===== src/rtl/cordic_pkg.sv =====
`default_nettype none
// ============================================================================
// Module      : cordic_pkg
// Description : Shared constants and the fold/clamp tag type for the CORDIC
//               range-reduction wrapper.
// Revision    : 1.0 - initial release
// ============================================================================
package cordic_pkg;

    localparam int DATA_WIDTH = 16;
    localparam int TAG_DEPTH  = 16;

    // Angles are Q3.12 radians.
    localparam logic signed [15:0] PI_Q      = 16'sd12868;
    localparam logic signed [15:0] PI_HALF_Q = 16'sd6434;

    typedef struct packed {
        logic flip;
        logic clamp;
    } tag_t;

    localparam int TAG_WIDTH = $bits(tag_t);

endpackage : cordic_pkg
`default_nettype wire


===== src/rtl/cordic_tag_fifo.sv =====
`default_nettype none
// ============================================================================
// Module      : cordic_tag_fifo
// Description : Synchronous circular-buffer FIFO holding per-transaction tags
//               while requests travel through the CORDIC engine.
// Revision    : 1.0 - initial release
// ============================================================================
module cordic_tag_fifo #(
    parameter int WIDTH = 2,
    parameter int DEPTH = 16
) (
    input  logic                       i_clk,
    input  logic                       rst_n,
    input  logic                       push,
    input  logic [WIDTH-1:0]           push_data,
    input  logic                       pop,
    output logic [WIDTH-1:0]           pop_data,
    output logic [$clog2(DEPTH):0]     count,
    output logic                       full,
    output logic                       empty
);

    localparam int              AW        = $clog2(DEPTH);
    localparam logic [AW:0]     DEPTH_CNT = (AW+1)'(DEPTH);

    logic [WIDTH-1:0] mem [DEPTH];
    logic [AW-1:0]    wr_ptr;
    logic [AW-1:0]    rd_ptr;
    logic             do_push;
    logic             do_pop;

    assign full     = (count == DEPTH_CNT);
    assign empty    = (count == '0);
    assign do_pop   = pop & ~empty;
    // A simultaneous pop frees the slot being written, so push is legal at full.
    assign do_push  = push & (~full | do_pop);
    assign pop_data = mem[rd_ptr];

    always_ff @(posedge i_clk) begin
        if (do_push) begin
            mem[wr_ptr] <= push_data;
        end
    end

    always_ff @(posedge i_clk) begin
        if (!rst_n) begin
            wr_ptr <= '0;
            rd_ptr <= '0;
            count  <= '0;
        end else begin
            if (do_push) begin
                wr_ptr <= wr_ptr + 1'b1;
            end
            if (do_pop) begin
                rd_ptr <= rd_ptr + 1'b1;
            end
            case ({do_push, do_pop})
                2'b10:   count <= count + 1'b1;
                2'b01:   count <= count - 1'b1;
                default: count <= count;
            endcase
        end
    end

endmodule : cordic_tag_fifo
`default_nettype wire


===== src/rtl/cordic_range_reduce.sv =====
`default_nettype none
// ============================================================================
// Module      : cordic_range_reduce
// Description : Folds full-circle angles into the CORDIC engine's convergence
//               range and undoes the fold on the engine's cos/sin results.
// Revision    : 1.0 - initial release
// ============================================================================
module cordic_range_reduce
    import cordic_pkg::tag_t;
#(
    parameter int                             DATA_WIDTH = cordic_pkg::DATA_WIDTH,
    parameter logic signed [DATA_WIDTH-1:0]   PI_Q       = cordic_pkg::PI_Q,
    parameter logic signed [DATA_WIDTH-1:0]   PI_HALF_Q  = cordic_pkg::PI_HALF_Q,
    parameter int                             TAG_DEPTH  = cordic_pkg::TAG_DEPTH
) (
    input  logic                          i_clk,
    input  logic                          rst_n,
    input  logic                          i_valid,
    output logic                          o_ready,
    input  logic signed [DATA_WIDTH-1:0]  i_x,
    input  logic signed [DATA_WIDTH-1:0]  i_y,
    input  logic signed [DATA_WIDTH-1:0]  i_alpha,
    output logic                          o_eng_valid,
    output logic signed [DATA_WIDTH-1:0]  o_eng_x,
    output logic signed [DATA_WIDTH-1:0]  o_eng_y,
    output logic signed [DATA_WIDTH-1:0]  o_eng_alpha,
    input  logic                          i_eng_valid,
    input  logic signed [DATA_WIDTH-1:0]  i_eng_cos,
    input  logic signed [DATA_WIDTH-1:0]  i_eng_sin,
    input  logic signed [DATA_WIDTH-1:0]  i_eng_alpha,
    output logic                          o_valid,
    output logic signed [DATA_WIDTH-1:0]  o_cos,
    output logic signed [DATA_WIDTH-1:0]  o_sin,
    output logic signed [DATA_WIDTH-1:0]  o_alpha,
    output logic                          o_flip,
    output logic                          o_clamp,
    output logic                          o_err
);

    localparam int                           AW        = $clog2(TAG_DEPTH);
    localparam logic [AW:0]                  DEPTH_CNT = (AW+1)'(TAG_DEPTH);
    localparam logic signed [DATA_WIDTH-1:0] S_MIN     = {1'b1, {(DATA_WIDTH-1){1'b0}}};
    localparam logic signed [DATA_WIDTH-1:0] S_MAX     = {1'b0, {(DATA_WIDTH-1){1'b1}}};

    logic                          accept;
    logic                          eng_pop;
    logic                          tag_full;
    logic                          tag_empty;
    logic [AW:0]                   tag_count;
    tag_t                          push_tag;
    tag_t                          pop_tag;
    logic signed [DATA_WIDTH-1:0]  alpha_clamped;
    logic signed [DATA_WIDTH-1:0]  alpha_fold;
    logic                          clamp;
    logic                          flip;
    logic signed [DATA_WIDTH-1:0]  cos_neg;
    logic signed [DATA_WIDTH-1:0]  sin_neg;

    assign o_ready = (tag_count < DEPTH_CNT);
    assign accept  = i_valid & o_ready;
    assign eng_pop = i_eng_valid & ~tag_empty;

    always_comb begin
        clamp         = 1'b0;
        alpha_clamped = i_alpha;
        if (i_alpha > PI_Q) begin
            alpha_clamped = PI_Q;
            clamp         = 1'b1;
        end else if (i_alpha < -PI_Q) begin
            alpha_clamped = -PI_Q;
            clamp         = 1'b1;
        end

        // Rotating by pi negates both outputs; exactly +/-pi/2 stays unfolded.
        flip       = 1'b0;
        alpha_fold = alpha_clamped;
        if (alpha_clamped > PI_HALF_Q) begin
            alpha_fold = alpha_clamped - PI_Q;
            flip       = 1'b1;
        end else if (alpha_clamped < -PI_HALF_Q) begin
            alpha_fold = alpha_clamped + PI_Q;
            flip       = 1'b1;
        end
    end

    assign push_tag = '{flip: flip, clamp: clamp};

    // The most negative code has no positive twin; saturate instead of wrapping.
    assign cos_neg = (i_eng_cos == S_MIN) ? S_MAX : -i_eng_cos;
    assign sin_neg = (i_eng_sin == S_MIN) ? S_MAX : -i_eng_sin;

    cordic_tag_fifo #(
        .WIDTH (cordic_pkg::TAG_WIDTH),
        .DEPTH (TAG_DEPTH)
    ) u_tag_fifo (
        .i_clk     (i_clk),
        .rst_n     (rst_n),
        .push      (accept & ~tag_full),
        .push_data (push_tag),
        .pop       (eng_pop),
        .pop_data  (pop_tag),
        .count     (tag_count),
        .full      (tag_full),
        .empty     (tag_empty)
    );

    always_ff @(posedge i_clk) begin
        if (!rst_n) begin
            o_eng_valid <= 1'b0;
            o_eng_x     <= '0;
            o_eng_y     <= '0;
            o_eng_alpha <= '0;
        end else begin
            o_eng_valid <= accept;
            if (accept) begin
                o_eng_x     <= i_x;
                o_eng_y     <= i_y;
                o_eng_alpha <= alpha_fold;
            end
        end
    end

    always_ff @(posedge i_clk) begin
        if (!rst_n) begin
            o_valid <= 1'b0;
            o_cos   <= '0;
            o_sin   <= '0;
            o_alpha <= '0;
            o_flip  <= 1'b0;
            o_clamp <= 1'b0;
            o_err   <= 1'b0;
        end else begin
            o_valid <= eng_pop;
            if (eng_pop) begin
                o_cos   <= pop_tag.flip ? cos_neg : i_eng_cos;
                o_sin   <= pop_tag.flip ? sin_neg : i_eng_sin;
                o_alpha <= i_eng_alpha;
                o_flip  <= pop_tag.flip;
                o_clamp <= pop_tag.clamp;
            end
            if (i_eng_valid && tag_empty) begin
                o_err <= 1'b1;
            end
        end
    end

endmodule : cordic_range_reduce
`default_nettype wire

===== config.mk =====
export PLATFORM = ihp-sg13g2
export DESIGN_NAME = cordic_range_reduce
export DESIGN_NICKNAME = d
export VERILOG_FILES = /design/src/rtl/cordic_pkg.sv /design/src/rtl/cordic_tag_fifo.sv /design/src/rtl/cordic_range_reduce.sv
export SDC_FILE = /design/constraint.sdc
export NUM_CORES = 1
export LEC_CHECK = 0
export BUFFER_PORTS_ARGS = -buffer_cell sg13g2_buf_1
export CORE_MARGIN = 20
export CORE_UTILIZATION = 60
export CTS_BUF_LIST = sg13g2_buf_2 sg13g2_buf_4 sg13g2_buf_8
export CTS_CLUSTER_DIAMETER = 80
export DETAILED_ROUTE_END_ITERATION = 7
export PLACE_DENSITY = 0.91
export SYNTH_ARGS = -nofsm -noshare
export SYNTH_HDL_FRONTEND = slang
export SYNTH_SLANG_ARGS = --single-unit

===== constraint.sdc =====
create_clock -name i_clk -period 2.2 [get_ports i_clk]
set_input_delay 0.44 -clock i_clk [delete_from_list [all_inputs] [get_ports i_clk]]
set_output_delay 0.44 -clock i_clk [all_outputs]
set_load 0.05 [all_outputs]

Word-level counts from Yosys, hierarchy flattened

Memory sizes are Yosys's and may differ from the RTL's. A register that Yosys moved wholly into a read port is not among the register bits.
Cells that the tools add are included.
W data, S select, Z words.

$add $sub $neg: 8
$lt $le $gt $ge: 5
Eq/ne operators: 5
Muxes and demuxes: 17
Bitwise gates (word level): 8
Reductions and logical operators: 3

Operators with widths:

| kind                     | number |
|---|---|
| $mux W16                 | 8 |
| $eq A16 B16 Y1 const B   | 2 |
| $neg A16 Y16             | 2 |
| $add A16 B15 Y16 const B | 1 |
| $gt A16 B14 Y1 const B   | 1 |
| $gt A16 B15 Y1 const B   | 1 |
| $lt A16 B14 Y1 const B   | 1 |
| $lt A16 B15 Y1 const B   | 1 |
| $sub A16 B15 Y16 const B | 1 |
| $pmux W5 S2              | 1 |
| $add A4 B1 Y4 const B    | 2 |
| $mux W4                  | 2 |
| $mux W1                  | 6 |
| $add A5 B1 Y5 const B    | 1 |
| $and A1 B1 Y1            | 5 |
| $eq A5 B5 Y1 const B     | 1 |
| $logic_not A5 Y1         | 1 |
| $lt A5 B5 Y1 const B     | 1 |
| $sub A5 B1 Y5 const B    | 1 |
| $eq A2 B1 Y1 const B     | 1 |
| $eq A2 B2 Y1 const B     | 1 |
| $not A1 Y1               | 2 |
| $reduce_bool A2 Y1       | 1 |
| $logic_and A1 B1 Y1      | 1 |
| $or A1 B1 Y1             | 1 |

Bits in registers: 114
Bits in writable memories: 32
Input port bits: 100
Output and inout port bits: 102
Word-level logic and storage cells: 61
Memories kept: 1

Memories:

| memory         | words | width | read ports | clocked after memory_dff | wr ports | RTL line              | source |
|---|---|---|---|---|---|---|---|
| u_tag_fifo.mem | 16    | 2     | 1          | 1                        | 1        | cordic_tag_fifo.sv:26 | `logic [WIDTH-1:0] mem [DEPTH];` |

Logic depth before layout (Yosys ltp)

Depth after elaboration: 8
Gate-level depth with buffers: 11
Mapped depth without buffers: 8

Cells and area by module

From an unflattened synthesis, not the netlist that was laid out.

Cell total of the unflattened synthesis: 876
Area, all modules: 14656.5 um^2

By module, submodules not included:

| module              | times used | cells each | area each (um^2) | sequential area each (um^2) |
|---|---|---|---|---|
| cordic_range_reduce | 1          | 673        | 10113.4          | 4849.9 |
| cordic_tag_fifo     | 1          | 203        | 4543.1           | 2400.5 |

Least setup slack after synthesis

OpenSTA, ideal clock, no wires.

Path kind: input to register
Start point: input i_alpha[3]
End point: register o_eng_alpha[12]
Arrival: 1.492 ns
Required time: 2.076 ns
Path slack: 0.584 ns
Cell stages on the path: 9
Cells stage by stage: buf_8 or4_1 a21oi_2 a221oi_1 or4_1 a22oi_1 xor2_1 nand3_1 a21oi_1

Longest elaborated chain between the ends: 6
Elaborated cells on any way between the ends: 10
Those cells by class: 2 x add/sub; 4 x order compare; 4 x mux

RTL lines:

| element                                                   | RTL line                                             | source |
|---|---|---|
| start: declaration                                        | cordic_range_reduce.sv:22                            | `input logic signed [DATA_WIDTH-1:0] i_alpha,` |
| $lt A16 B15 Y1                                            | cordic_range_reduce.sv:69                            | `end else if (i_alpha < -PI_Q) begin` |
| $mux W16                                                  | cordic_range_reduce.sv:69                            |  |
| $mux W16 *                                                | cordic_range_reduce.sv:66                            | `if (i_alpha > PI_Q) begin` |
| $add A16 B15 Y16 / $lt A16 B14 Y1 (equally long branches) | cordic_range_reduce.sv:81, cordic_range_reduce.sv:80 |  |
| $mux W16                                                  | cordic_range_reduce.sv:80                            | `end else if (alpha_clamped < -PI_HALF_Q) begin` |
| $mux W16 *                                                | cordic_range_reduce.sv:77                            | `if (alpha_clamped > PI_HALF_Q) begin` |
| end signal: assignment                                    | cordic_range_reduce.sv:118                           | `o_eng_alpha <= alpha_fold;` |
| end: declaration                                          | cordic_range_reduce.sv:26                            | `output logic signed [DATA_WIDTH-1:0] o_eng_alpha,` |

Mark *: on every way between the ends. The rest lies on a longest branch, timed or not.
A chain may end at the register's enable or synchronous reset.

==> results.toml <==
[timing]
setup_viol = 0
hold_viol_final = 0
holdWs_ns = 0.292
drv_fanout = 1
fin_skew_ns = 0.00814
rsz0062_at_grt = "no"
fmax_ghz = 0.533
worstMarginPinSlew_ns = 0.379
relSlewSlack = 0.849
min_period_ns = 1.88
fin_tns_setup_ns = 0
timing.final.crit_share = 0.853
slew_viol_final = 0

[synthesis]
synth_mux_area_frac = 0.0492
ys_seq_area_frac = 0.504
ys.flop_type = "dfrbpq_1"
avgSynthCellArea_um2 = 16.8
syn-instance-count = 855
synth_comb_area_leader = "simple AND/OR/NAND/NOR gates"
synth_cell_type_count = 37
synth_area_um2 = 14400
ys_seq_elements = 148
synthXorXnorAreaFrac = 0.0424
yosys_warnings = 1
synth-simple-area-share = 0.197
synth_compound_area_frac = 0.141

[global_route]
grt_pass1_wl_mm = 50.6
grt_pass1_vias = 7248
antenna_found_initial = 0
grt-ovfl-total = 0
grt_usage = 0.113
grt_max_degree = 17

[detailed_routing]
drc = 0
drt-wirelength-per-cell_um = 26.0
drt_first_pass_iters = 4
first_iter_violations = 583
drtAntennaViolNets = 0
num_vias = 7461
vias_per_cell = 5.90
drt-total-wl_mm = 32.9

[layout]
nets = 1355
drive_above_1_share = 0.0474
antennaDiodeCount = 0
final_cell_area_um2 = 17800
syn_to_final_growth_pct = 23.8
nFillCells = 939

[die]
fp.dieH_um = 195
initial_core_util = 0.615
ios = 202
num_rows = 40
die_area_um2 = 37900
core_um2 = 23400
die_w_um = 195
tapCellCount = 0

[clock_tree]
clock_sinks = 148
postCtsSetupBuffers = 0
cts_tree = "built"
cts_made_buffers = 49
path_clk_slew_ns = 0.02
clk_path_buf_depth = 3
hold_buffers = 0
clock_latency_ns = 0.30
cts_resized = 0
root_buffer = "buf_8"
htree_levels = 5

[status]
violations = "max-fanout violations"
status = "finished with violations"

[placed_design]
place_area_um2 = 16600
gp_congestion = 0.592
hpwl_mm = 24.6
portBuffers = 201

[worst_setup_path]
cp-end-kind = "flop"
worst_setup_path_start_kind = "flop"
cp.required_ns = 2.36
cp.arrival_ns = 2.04
worstPathMaxFanout = 8
worstSetupPathType = "flop to flop"

[power]
cellLeakagePower_nw = 469
ir_worst_vdd_v = 0.0155
power_density_nw_per_um2 = 539

[run]
maxCapViolCount = 0

[min_path]
min_path_type = "flop to flop"
==> synth_stat cells (4+ instances only) <==
master    count  area [um^2]
a21o_1        6         76.2
a21oi_1     129         1170
a221oi_1      4         58.1
a22oi_1       8         86.8
and2_1       13          118
buf_1        40          290
buf_2        12          109
buf_8        16          377
dfrbpq_1    148         7250
inv_1        11         59.9
mux2_1       18          327
mux4_1       10          381
nand2_1     144         1050
nand2b_1     13          118
nand3_1      23          209
nand3b_1      5         63.5
nand4_1      12          131
nor2_1       54          392
nor2b_1      14          127
nor3_1       21          191
nor4_1        8         87.1
o21ai_1      66          599
or2_1         8         72.6
or3_1         4         50.8
or4_1         7          102
xnor2_1      16          232
xor2_1       26          377
==> layer usage <==
| metal | wire [um] | part of all wire | track usage |
|---|---|---|---|
| Metal2 | 18100 | 0.55 | 0.312 |
| Metal5 | 17 | 0.00052 | 0 |
| Metal3 | 12800 | 0.39 | 0.155 |
| Metal4 | 1950 | 0.059 | 0.00593 |
==> cells in the final DEF, fill, tap and decap left out, drive strengths merged, types with 10 or more instances in the layout <==
| cell | Yosys | layout |
|---|---|---|
| inv | 12 | 24 |
| xnor2 | 16 | 16 |
| nand2b | 13 | 13 |
| buf | 72 | 323 |
| nand3 | 23 | 23 |
| or2 | 11 | 11 |
| dfrbpq | 148 | 148 |
| nand2 | 145 | 145 |
| nor2b | 14 | 14 |
| mux4 | 10 | 10 |
| mux2 | 18 | 18 |
| xor2 | 26 | 26 |
| and2 | 13 | 13 |
| nand4 | 12 | 12 |
| tiehi | 1 | 148 |
| o21ai | 66 | 66 |
| a21oi | 132 | 132 |
| nor3 | 22 | 22 |
| nor2 | 54 | 54 |
==> area by class of cell <==
cell class	count	area [um^2]	area share
multi-input combinational	622	6180	0.348
inverter	12	67.1	0.00377
timing repair buffer	274	1990	0.112
sequential	148	7250	0.408
tie	148	1070	0.0604
clock inverter	12	65.3	0.00367
clock buffer	49	1160	0.0650
==> critical path, stage by stage (launching register included) <==
cell and delay (ns):
dfrbpq_1 0.42, mux4_1 0.27, mux4_1 0.30, buf_1 0.18, buf_1 0.20, nor2b_1 0.16, xnor2_1 0.11, a21oi_1 0.10
==> worst paths after layout <==
check,from,to,slack [ns],cells after the start
setup / recovery,flop,o_sin[6]$_SDFFE_PN0P_,0.32,7
hold / removal,o_alpha[10]$_SDFFE_PN0P_,o_alpha[10]$_SDFFE_PN0P_,0.29,2
setup reg to reg,flop,o_sin[6]$_SDFFE_PN0P_,0.32,7
hold reg to reg,o_alpha[10]$_SDFFE_PN0P_,o_alpha[10]$_SDFFE_PN0P_,0.29,2
==> per-stage QoR <==
stage / cells / util / setup WS [ns] / power (mW)
CTS: 1265 / 0.761 / 0.319 / 9.59
global route: 1265 / 0.761 / 0.211 / 9.96
floorplan: 1002 / - / 0.584 / 6.47
finish: 1265 / 0.761 / 0.323 / 9.60
detailed placement: 1204 / 0.709 / 0.212 / 7.08
global placement: 1204 / 0.709 / 0.199 / 6.99
==> power by group <==
part           total, mW  internal [mW]  switching [mW]
clock               2.49           1.64           0.848
combinational       2.47          0.742            1.73
sequential          4.64           4.41           0.230
total               9.60           6.79            2.80
==> registers in the layout, indices dropped and copies added, names as in the netlist, 5 cells and up, named ones only <==
register / cells
u_tag_fifo.mem: 32
o_alpha: 16
o_cos: 16
o_eng_x: 16
o_eng_y: 16
o_sin: 16
o_eng_alpha: 14
u_tag_fifo.count: 5
==> kinds of logic after synthesis <==
| family | after synthesis |
|---|---|
| multiplexers | 28 |
| XOR/XNOR | 42 |
| AND/OR/NAND/NOR | 336 |
| AO/OA/AOI/OAI | 216 |
| flip-flops | 148 |
| buffers and inverters | 84 |
| other | 1 |
(Power assumes the default switching activity.)
